[config.mk]
export PLATFORM = ihp-sg13g2
export DESIGN_NAME = pc_gen
export DESIGN_NICKNAME = d
export VERILOG_FILES = /design/src/rtl/pc_gen.sv
export SDC_FILE = /design/constraint.sdc
export NUM_CORES = 1
export LEC_CHECK = 0
export BUFFER_PORTS_ARGS = -buffer_cell sg13g2_buf_2
export CORE_UTILIZATION = 45
export DETAILED_ROUTE_END_ITERATION = 12
export GPL_ROUTABILITY_DRIVEN = 0
export MAX_ROUTING_LAYER = Metal4
export PLACE_DENSITY = 0.74
export SYNTH_ARGS = -nofsm -noshare
export SYNTH_HDL_FRONTEND = slang
export SYNTH_SLANG_ARGS = --single-unit
[constraint.sdc]
create_clock -name clk -period 2 [get_ports clk]
set_clock_uncertainty 0.1 [all_clocks]
set_input_delay 0.4 -clock clk [delete_from_list [all_inputs] [get_ports clk]]
set_output_delay 0.4 -clock clk [all_outputs]
set_load 0.02 [all_outputs]
[src/rtl/pc_gen.sv]
// Fetch-stage program-counter generator: trap/redirect/RAS-return selection,
// fetch valid/ready handshake and a small circular return-address stack.
module pc_gen #(
  parameter int unsigned     XLEN       = 32,
  parameter logic [XLEN-1:0] RESET_ADDR = XLEN'(32'h0040_0000),
  parameter int unsigned     PC_INC     = 1,
  parameter int unsigned     RAS_DEPTH  = 4
) (
  input  logic            clk,
  input  logic            reset_n,
  input  logic            stall,
  input  logic            flush,
  input  logic            redirect_valid,
  input  logic [XLEN-1:0] redirect_pc,
  input  logic            trap_valid,
  input  logic [XLEN-1:0] trap_pc,
  input  logic            ras_push,
  input  logic [XLEN-1:0] ras_push_addr,
  input  logic            ras_pop,
  input  logic            pc_ready,
  output logic [XLEN-1:0] pc_out,
  output logic            pc_valid,
  output logic            ras_empty,
  output logic            ras_full
);

  localparam int unsigned     PTR_W   = $clog2(RAS_DEPTH);
  localparam int unsigned     CNT_W   = $clog2(RAS_DEPTH + 1);
  localparam logic [XLEN-1:0] INC     = XLEN'(PC_INC);
  localparam logic [CNT_W-1:0] DEPTH_C = CNT_W'(RAS_DEPTH);

  logic [XLEN-1:0]  pc_q, pc_d;
  logic             valid_q, valid_d;
  logic [PTR_W-1:0] top_q, top_d;
  logic [CNT_W-1:0] count_q, count_d;
  logic [XLEN-1:0]  ras_q [RAS_DEPTH];

  logic             ras_we;
  logic [PTR_W-1:0] ras_waddr;
  logic             pop_ok;

  assign pop_ok    = ras_pop && (count_q != '0);
  assign ras_empty = (count_q == '0);
  assign ras_full  = (count_q == DEPTH_C);
  assign pc_out    = pc_q;
  assign pc_valid  = valid_q;

  always_comb begin
    pc_d      = pc_q;
    valid_d   = valid_q;
    top_d     = top_q;
    count_d   = count_q;
    ras_we    = 1'b0;
    ras_waddr = top_q;

    if (trap_valid) begin
      pc_d    = trap_pc;
      valid_d = 1'b1;
    end else if (redirect_valid) begin
      pc_d    = redirect_pc;
      valid_d = 1'b1;
    end else if (pop_ok) begin
      pc_d    = ras_q[top_q];
      valid_d = 1'b1;
    end else if (flush) begin
      valid_d = 1'b0;
    end else if (!stall) begin
      if (!valid_q) begin
        valid_d = 1'b1;
      end else if (pc_ready) begin
        pc_d = pc_q + INC;
      end
    end

    // Stack bookkeeping runs independently of which source won the PC select.
    if (trap_valid) begin
      top_d   = '0;
      count_d = '0;
    end else if (ras_push && pop_ok) begin
      ras_we    = 1'b1;
      ras_waddr = top_q;
    end else if (ras_push) begin
      ras_we    = 1'b1;
      ras_waddr = top_q + PTR_W'(1);
      top_d     = top_q + PTR_W'(1);
      if (count_q != DEPTH_C) begin
        count_d = count_q + CNT_W'(1);
      end
    end else if (pop_ok) begin
      top_d   = top_q - PTR_W'(1);
      count_d = count_q - CNT_W'(1);
    end
  end

  always_ff @(posedge clk or negedge reset_n) begin
    if (!reset_n) begin
      pc_q    <= RESET_ADDR;
      valid_q <= 1'b0;
      top_q   <= '0;
      count_q <= '0;
    end else begin
      pc_q    <= pc_d;
      valid_q <= valid_d;
      top_q   <= top_d;
      count_q <= count_d;
    end
  end

  // Entry storage needs no reset; validity is tracked entirely by count_q.
  always_ff @(posedge clk) begin
    if (ras_we) begin
      ras_q[ras_waddr] <= ras_push_addr;
    end
  end

endmodule

==> results.txt, run 1 <==
Reg2Reg Depth - 7
Slew Viols, Final - 0
tap cells - 0
GRT Total Usage - 12.7%
f_max - 564 MHz
Setup Fix Bufs, Post-CTS - 0
Metal4 Use GR - 0%
Std-Cell Rows - 50
Routed Metal3 length - 16900 microns
IO Port Bufs - 139
final worst path period need - 1770 ps
post-CTS resize count - 0
Synth Warn # - 1
Metal2 WL - 17300 microns
area leader, netlist - dfrbpq_1
worst r2r src - count_q[0]
antenna-violating nets left - 0
final worst path period share - 88.7%
# diodes - 0
initial antenna violation count - 0
most frequent cells in the layout - dfrbpq_1, buf_2, mux2_1
Chip Width - 226 microns
setup ws final - 226 ps
Clock Path Buffers - 3
DR pass1 iterations - 5
Startpoint Class - flop
CP Max Fanout - 8
htree depth - 5
pin count of the biggest net entering global routing - 17
internal power - 10.0 mW
Post-Syn Instances - 808
Metal4 wire len - 1450 microns
PD cells - 626 mW/mm^2
worst setup path startpoint - count_q[0]
share of the synthesized area in the top cell type - 49.6%
DRT iter0 DRCs - 444
io pins - 140
Reg power frac - 54.4%
Max rail drop VDD - 8.72 mV
CP Capture Type - flop
reg2reg end - ras_q[1][2]
Seq/Total Area, Yosys - 49.6%
Reg2Reg Setup Slack - 230 ps
die area - 0.0511 sq mm
vias in the first global route - 7548
Initial Util - 45.6%
clock sinks - 166
RSZ-0062 raised after global routing - no
CTS buffer count - 49
failing checks - fanout limit
Leakage - 1130 nW
commonest non-fill, non-tap cell in the layout - dfrbpq_1
CTS Root Cell - buf_8
dpl ws - 153 ps
DIE HEIGHT - 226 microns
Comb pwr share - 17.9%
Max Cap Viol - 0
switching share of power - 20.5%
synthesized flop and latch total - 166
final setup fails - 0
Critical Path RT - 2160 ps
Unique masters post-synth - 37
routing usage on Metal2 - 21.8%
CTS tree - built
share of layout cells above drive strength 1 - 18.8%
Final Hold Viols - 0
Synth Cell Area - 0.0164 sq mm
post-DR wirelength/cell - 31.1 microns
largest family of logic cells by synthesized area - multiplexers
Metal3 Usage GRT - 15.5%
GR Overflow Total - 0
final wirelength - 35600 microns
Clock transition at path regs - 30 ps
status - finished with violations
Clk network pwr share - 27.6%
global route hottest layer - Metal2
Tightest Pin Transition - 434 ps
switching power total - 2.59 mW
first-pass GRT wire length - 53800 microns
dpl cell area - 0.0186 sq mm
Critical Path AT - 1930 ps
Vias - 7234
class of the worst hold path - in2reg
fin area - 0.0202 sq mm
Final HPWL DP - 28100 microns
post-synthesis xor/xnor area fraction - 1.15%
mux contribution to synthesized area - 22.4%
CP Capture Point - ras_q[1][2]
Syn Area/Cell - 20.3 sq um
compound-cell area share of the yosys netlist - 8.95%
DRC Markers - 0
kind of critical path - reg2reg
Final nets - 1246
largest cells by area after synthesis - dfrbpq_1, mux2_1, mux4_1
worst skew pair latency - 380 ps
post-route setup TNS - 0 ps
Slew headroom - 82.7%
simple-gate area share of the yosys netlist - 12.9%
vias per inst - 6.32
core footprint - 0.0360 sq mm
cts hold-fix bufs - 0
max-fanout violation count - 1
area grow syn2layout - 22.9%
## Yosys cell counts
master    number
buf_8          3
inv_4          1
and3_1         5
buf_4          7
buf_2         28
a221oi_1      22
nand3_1       27
inv_1         25
a22oi_1       22
o21ai_1       52
nor4_2         4
nand2_1       31
a21oi_2        2
or4_1          2
inv_2          1
tiehi          1
mux4_1        32
buf_1         34
nor2_1        36
a21oi_1       34
nand2b_1      24
nor3_1        19
mux2_1       135
nand3b_1       4
or2_1          9
nor4_1        10
xnor2_1       11
and2_1        11
nor3_2         1
nand4_1       21
nor2b_1        3
xor2_1         2
dfrbpq_1     166
nor2_2         2
and4_1         7
a21o_1         8
or3_1          6
## worst max-delay path, stage by stage (launching register included)
cell and delay (ps):
dfrbpq_1 230, or3_1 200, inv_4 80, nor2_2 100, xnor2_1 140, nor3_2 350
buf_2 260, mux2_1 190
## stage by stage
step                utilization [%]  power (mW)  cells  hold WS, ps
global route                   56.0        13.1   1145         78.1
detailed placement             51.7        9.16   1090          210
finish                         56.0        12.6   1145          101
CTS                            56.0        12.7   1145         77.4
floorplan                         -        8.40    935          199
global placement               51.7        9.08   1090          208
## final cells by class
class,count,area [sq um]
inverter,27,154
clock inverter,6,32.7
tie,128,929
fill,1874,15900
multi-input combinational,542,7440
timing repair buffer,227,1970
sequential,166,8130
clock buffer,49,1500
## flip-flops by register name, summed over array words and instances (netlist names)
register,cells
count_q,3
pc_valid,1
ras_q,128
pc_out,32
top_q,2
## kinds of logic (layout without fill, tap and decap cells)
group | Yosys count | in the layout
AND/OR/NAND/NOR | 222 | 222
multiplexers | 167 | 167
flip-flops | 166 | 166
AO/OA/AOI/OAI | 140 | 140
buffers and inverters | 99 | 309
XOR/XNOR | 13 | 13
other | 1 | 128
## per-layer routing
metal | vias up | share of wire (%)
Metal5 | - | 0
Metal4 | 0 | 4.1
Metal3 | 231 | 47
Metal2 | 3325 | 49
Metal1 | 3678 | -
## power groups by stage
stage	sequential, mW	clock (mW)	combinational [mW]
floorplan	6.71	0	1.69
global placement	6.87	0	2.21
detailed placement	6.90	0	2.26
CTS	6.88	3.50	2.27
global route	6.98	3.64	2.45
finish	6.87	3.49	2.26
## worst min path at each step
stage / from / slack [ps] / endpoint / cells after the start
2_1_floorplan: ras_q[1][12] / 200 / ras_q[1][12] / 1
3_3_place_gp: ras_q[2][8] / 210 / ras_q[2][8] / 1
3_5_place_dp: ras_q[0][0] / 210 / ras_q[0][0] / 1
4_1_cts: flush / 80 / pc_valid / 2
5_1_grt: flush / 80 / pc_valid / 2
6_report: flush / 100 / pc_valid / 2
(Power assumes the default switching activity.)
==> inputs of run 2 (changes only) <==
- CELL_PAD_IN_SITES_DETAIL_PLACEMENT: unset -> 0
- CELL_PAD_IN_SITES_GLOBAL_PLACEMENT: unset -> 1
- PLACE_DENSITY: 0.74 -> 0.86
- clock period: 2 -> 1.9 ns (I/O delays scaled with it)
==> results.txt, run 2 (synthesized netlist as in run 1, its figures left out) <==
status - finished with violations
failing checks - fanout limit
Critical Path AT - 1830 ps (-100 ps)
Setup Fix Bufs, Post-CTS - 0 (unchanged)
f_max - 595 MHz
Max Cap Viol - 0 (unchanged)
CP Capture Point - pc_out[17]
antenna-violating nets left - 0 (unchanged)
final worst path period share - 88.5%
worst r2r src - pc_out[2]
Reg2Reg Depth - 6 (-1)
Final Hold Viols - 0 (unchanged)
Slew headroom - 84.6% (+1.9 points)
Reg2Reg Setup Slack - 230 ps (about the same)
Initial Util - 45.6% (unchanged)
final worst path period need - 1680 ps
CTS tree - built
share of layout cells above drive strength 1 - 18.8% (+0.043 points)
DRT iter0 DRCs - 445 (+0.23%)
# diodes - 0 (unchanged)
first-pass GRT wire length - 53800 microns (+0.13%)
vias in the first global route - 7577 (+0.38%)
Final HPWL DP - 28300 microns (+0.49%)
DR pass1 iterations - 4 (-1)
Reg with most FFs - ras_q
io pins - 140 (unchanged)
Slew Viols, Final - 0 (unchanged)
DIE HEIGHT - 226 microns (unchanged)
Startpoint Class - primary input
CP Max Fanout - 8 (unchanged)
setup ws final - 219 ps (-7.08 ps)
total power - 13.3 mW (+5.3%)
class of the worst hold path - in2reg
die area - 0.0511 sq mm (unchanged)
Chip Width - 226 microns (unchanged)
PD cells - 656 mW/mm^2 (+4.8%)
commonest non-fill, non-tap cell in the layout - dfrbpq_1
clock sinks - 166 (unchanged)
CP Capture Type - flop
worst skew pair latency - 380 ps (about the same)
final wirelength - 35500 microns (-0.16%)
pin count of the biggest net entering global routing - 17 (unchanged)
CTS buffer count - 49 (unchanged)
Tightest Pin Transition - 387 ps (-47.0 ps)
Vias - 7150 (-1.2%)
dpl cells - 1097 (+0.64%)
area grow syn2layout - 23.4%
Clock transition at path regs - 30 ps (about the same)
worst setup path startpoint - flush
htree depth - 5 (unchanged)
most frequent cells in the layout - dfrbpq_1, buf_2, mux2_1
post-route setup TNS - 0 ps (unchanged)
Clock Path Buffers - 3 (unchanged)
CTS Root Cell - buf_8
Max rail drop VDD - 8.46 mV (-3.0%)
reg2reg end - pc_out[27]
DRC Markers - 0 (unchanged)
kind of critical path - in2reg
Std-Cell Rows - 50 (unchanged)
final cell count without fillers - 1153 (+0.70%)
GR Overflow Total - 0 (unchanged)
RSZ-0062 raised after global routing - no
tap cells - 0 (unchanged)
Critical Path RT - 2050 ps (-110 ps)
GRT Total Usage - 12.7% (+0.071 points)
initial antenna violation count - 0 (unchanged)
dpl ws - 184 ps (+30.9 ps)
max-fanout violation count - 1 (unchanged)
IO Port Bufs - 139 (unchanged)
number of flip-flops in the largest register - 128 (unchanged)
core footprint - 0.0360 sq mm (unchanged)
hold slack final - 81.7 ps (-19.1 ps)
post-DR wirelength/cell - 30.8 microns (-0.85%)
final setup fails - 0 (unchanged)
Final nets - 1254 (+0.64%)
vias per inst - 6.20 (-1.8%)
Leakage - 1120 nW (-0.78%)
[run 2: cell types whose count changed in the layout (fill, tap and decap cells not counted), sizes merged]
cell,previous run,this run
buf,276,283
dlygate4sd3,0,1
[run 2: critical path, cell delays in order]
cell and delay, ps:
dlygate4sd3_1 360, buf_2 80, nor2_1 210, a21oi_1 240, buf_1 210, nor3_1 130
nand4_1 150, nand3_1 70
[run 2: cell type report]
| cell class | instances | area [sq um] |
|---|---|---|
| flip-flops and latches | 166 | 8130 |
| clock buffers | 49 | 1500 |
| inverters | 27 | 154 |
| clock inverters | 6 | 32.7 |
| multi-input cells | 542 | 7440 |
| fillers | 1894 | 15800 |
| tie cells | 128 | 929 |
| repair buffers | 235 | 2060 |
[run 2: per-layer routing]
layer	GRT usage, %	routed length (microns)	part of all wire (%)
Metal5	-	0	0
Metal4	0.266	1590	4.5
Metal2	22.1	17500	49
Metal3	15.2	16400	46
[run 2: metrics by stage]
stage	area, sq um	util [%]
2_1_floorplan	17300	-
5_1_grt	20300	56.2
4_1_cts	20200	56.2
6_report	20300	56.2
3_5_place_dp	18700	51.9
3_3_place_gp	18700	51.9
[run 2: how the worst min path moves through the flow]
| stage | start | to | slack, ps | depth (start not counted) |
|---|---|---|---|---|
| CTS | flush | pc_valid | 40 | 2 |
| global route | trap_pc[4] | pc_out[4] | 20 | 3 |
| finish | trap_pc[4] | pc_out[4] | 80 | 3 |
| global placement | ras_q[2][17] | ras_q[2][17] | 210 | 1 |
| detailed placement | ras_q[2][16] | ras_q[2][16] | 210 | 1 |
| floorplan | ras_q[1][12] | ras_q[1][12] | 200 | 1 |
[run 2: what timing repair did]
| action | CTS | global route |
|---|---|---|
| endpoints found under the hold margin | 0 | 1 |
| resized for setup | 0 | 0 |
| hold buffers | 0 | 1 |
[run 2: power breakdown]
part	internal, mW	total (mW)	switching, mW
Clock	2.51	3.67	1.16
Sequential	6.64	7.21	0.574
Combinational	1.41	2.40	0.990
==> inputs of run 3 (changes only) <==
- ABC_AREA: unset -> 1
- PLACE_DENSITY: 0.86 -> 0.9
==> results.txt, run 3 <==
Slew Viols, Final - 0 (unchanged)
Reg2Reg Setup Slack - -610 ps (-840 ps)
Tightest Pin Transition - 349 ps (-38.0 ps)
core footprint - 0.0345 sq mm (-4.2%)
internal power - 10.6 mW (+0.71%)
worst setup path startpoint - pc_out[0]
GR Overflow Total - 0 (unchanged)
io pins - 140 (unchanged)
Post-Syn Instances - 1082 (+34%)
# diodes - 0 (unchanged)
Filler Cell Count - 1899 (+0.26%)
dpl ws - -422 ps (-606 ps)
Std-Cell Rows - 49 (-2.0%)
final setup fails - 19 (+19)
CTS Root Cell - buf_8
htree depth - 5 (unchanged)
synthesized flop and latch total - 166 (unchanged)
Final nets - 1600 (+28%)
final worst path period share - 132% (+44 points)
Post-Route Utilization - 58.4% (+2.2 points)
Critical Path AT - 2680 ps (+850 ps)
antenna-violating nets left - 0 (unchanged)
main flop type after synthesis - dfrbpq_1
worst r2r src - pc_out[0]
RSZ-0062 raised after global routing - yes
CP peak stage delay - 180 ps (-180 ps)
dpl cell area - 0.0185 sq mm (-1.2%)
area leader, netlist - dfrbpq_1
Clock transition at path regs - 30 ps (about the same)
Reg power frac - 50.5% (-3.8 points)
Initial Util - 45.5% (-0.049 points)
Clock Path Buffers - 3 (unchanged)
final worst path period need - 2510 ps (+834 ps)
CTS tree - built
final cell count without fillers - 1500 (+30%)
max-fanout violation count - 1 (unchanged)
CP max-delay cell - dfrbpq_2
dpl cells - 1434 (+31%)
CP Capture Type - flop
vias per inst - 5.54 (-11%)
initial antenna violation count - 0 (unchanged)
area grow syn2layout - 28.4%
number of flip-flops in the largest register - 128 (unchanged)
top post-synthesis cells by count - nand2_1, o21ai_1, dfrbpq_1
Final Hold Viols - 0 (unchanged)
Metal4 wire len - 1170 microns (-27%)
most frequent cells in the layout - nand2_1, o21ai_1, dfrbpq_1
Synth Cell Area - 0.0157 sq mm (-4.3%)
Chip Width - 222 microns (-1.8%)
IO Port Bufs - 139 (unchanged)
Reg2Reg Depth - 20 (+14)
Routed Metal3 length - 16800 microns (+1.9%)
Max Cap Viol - 0 (unchanged)
Critical Path RT - 2060 ps (about the same)
Comb pwr share - 24.0% (+5.9 points)
commonest non-fill, non-tap cell in the layout - nand2_1
vias in the first global route - 8635 (+14%)
failing checks - fanout limit, setup timing
crit path cell chain - nand3_1, nor3_2, nand4_1, buf_2, nor3_2, nand4_1, buf_2, nor3_2, nand4_1, nor3_2, nand4_1, buf_4, nor3_2, buf_1, nand4_1, nand3_1, nand2_1, nand2_2, nand2_2, nand2_2
DR pass1 iterations - 5 (+1)
critical hold path startpoint - trap_valid
final wirelength - 35400 microns (-0.34%)
kind of critical path - reg2reg
most common cell in the netlist - nand2_1
GRT Total Usage - 13.3% (+0.54 points)
Metal2 WL - 17500 microns (about the same)
tap cells - 0 (unchanged)
Reg with most FFs - ras_q
CTS buffer count - 49 (unchanged)
pin count of the biggest net entering global routing - 17 (unchanged)
Seq/Total Area, Yosys - 51.8% (+2.2 points)
class of the worst hold path - in2reg
largest cells by area after synthesis - dfrbpq_1, o21ai_1, nand2_1
hold endpoint - count_q[2]
Slew headroom - 86.1% (+1.5 points)
Startpoint Class - flop
switching power total - 3.84 mW (+41%)
share of the synthesized area in the top cell type - 51.8% (+2.2 points)
cts hold-fix bufs - 0 (unchanged)
DIE HEIGHT - 222 microns (-1.8%)
share of layout cells above drive strength 1 - 16.3% (-2.6 points)
Syn Area/Cell - 14.5 sq um (-29%)
first-pass GRT wire length - 55300 microns (+2.8%)
worst hold stages - 2 (-1)
setup ws final - -615 ps (-834 ps)
worst skew pair latency - 380 ps (about the same)
DRC Markers - 0 (unchanged)
Unique masters post-synth - 31 (-16%)
fin area - 0.0202 sq mm (-0.45%)
Max rail drop VDD - 27.0 mV (+220%)
Clk network pwr share - 25.5% (-2.1 points)
Leakage - 1010 nW (-9.6%)
post-DR wirelength/cell - 23.6 microns (-23%)
Synth Warn # - 1 (unchanged)
reg2reg end - pc_out[31]
CP Max Fanout - 4 (-4)
die area - 0.0492 sq mm (-3.7%)
Vias - 8306 (+16%)
status - finished with violations
PD cells - 718 mW/mm^2 (+9.4%)
Final HPWL DP - 27700 microns (-1.8%)
hold slack final - 94.6 ps (+12.8 ps)
f_max - 398 MHz (-33%)
clock sinks - 166 (unchanged)
DRT iter0 DRCs - 436 (-2.0%)
switching share of power - 26.5% (+6.0 points)
==> run 3: metrics by stage <==
step	TNS (ps)	power, mW
2_1_floorplan	-4740	9.41
3_3_place_gp	-2620	10.7
3_5_place_dp	-3950	10.8
4_1_cts	-5120	14.5
5_1_grt	-10790	15.2
6_report	-7260	14.5
==> run 3: power by group through the flow <==
stage | clock, mW | sequential [mW] | combinational (mW)
after floorplan | 0 | 7.26 | 2.15
after global placement | 0 | 7.30 | 3.39
after detailed placement | 0 | 7.34 | 3.46
after CTS | 3.70 | 7.31 | 3.49
after global routing | 3.87 | 7.42 | 3.95
final | 3.68 | 7.31 | 3.48
==> run 3: layout make-up <==
class	count	area, sq um	area share, %
flip-flops and latches	166	8140	40.4
multi-input cells	715	6270	31.1
repair buffers	305	2570	12.8
clock buffers	50	1510	7.50
tie cells	128	929	4.61
inverters	130	715	3.55
clock inverters	6	32.7	0.162
==> run 3: critical path, delay by kind of cell (launching register included) <==
| family | cells | cell delay (ps) |
|---|---|---|
| AND/OR/NAND/NOR | 16 | 1670 |
| flip-flops | 1 | 180 |
| buffers and inverters | 4 | 450 |
==> run 3: worst max-delay path by stage <==
stage	slack, ps	endpoint
3_5_place_dp	-420	pc_out[28]
2_1_floorplan	-510	pc_out[31]
4_1_cts	-420	pc_out[31]
5_1_grt	-790	pc_out[31]
6_report	-610	pc_out[31]
3_3_place_gp	-320	pc_out[31]
==> run 3: repair_timing <==
item / CTS / global route
gates resized for setup: 5 / 14
endpoints found under the setup margin: 18 / 23
setup buffers: 17 / 10
pin swaps: 2 / 13
==> run 3: logic make-up after synthesis <==
family                    after synthesis  share of synthesized area [%]
other                                   1                         0.0462
xor gates and xnor gates                5                          0.462
buffers and inverters                 200                           8.52
DFF                                   166                           51.8
and+or+nand+nor                       454                           23.7
AOI/OAI and AO/OA                     256                           15.4
==> run 3: per-layer routing <==
layer   vias to the layer above  share of wire [%]  track usage, %
Metal1                     4406                  -               -
Metal2                     3715                 49            22.8
Metal3                      185                 47            16.1
Metal4                        0                3.3           0.197
Metal5                        -                  0               -
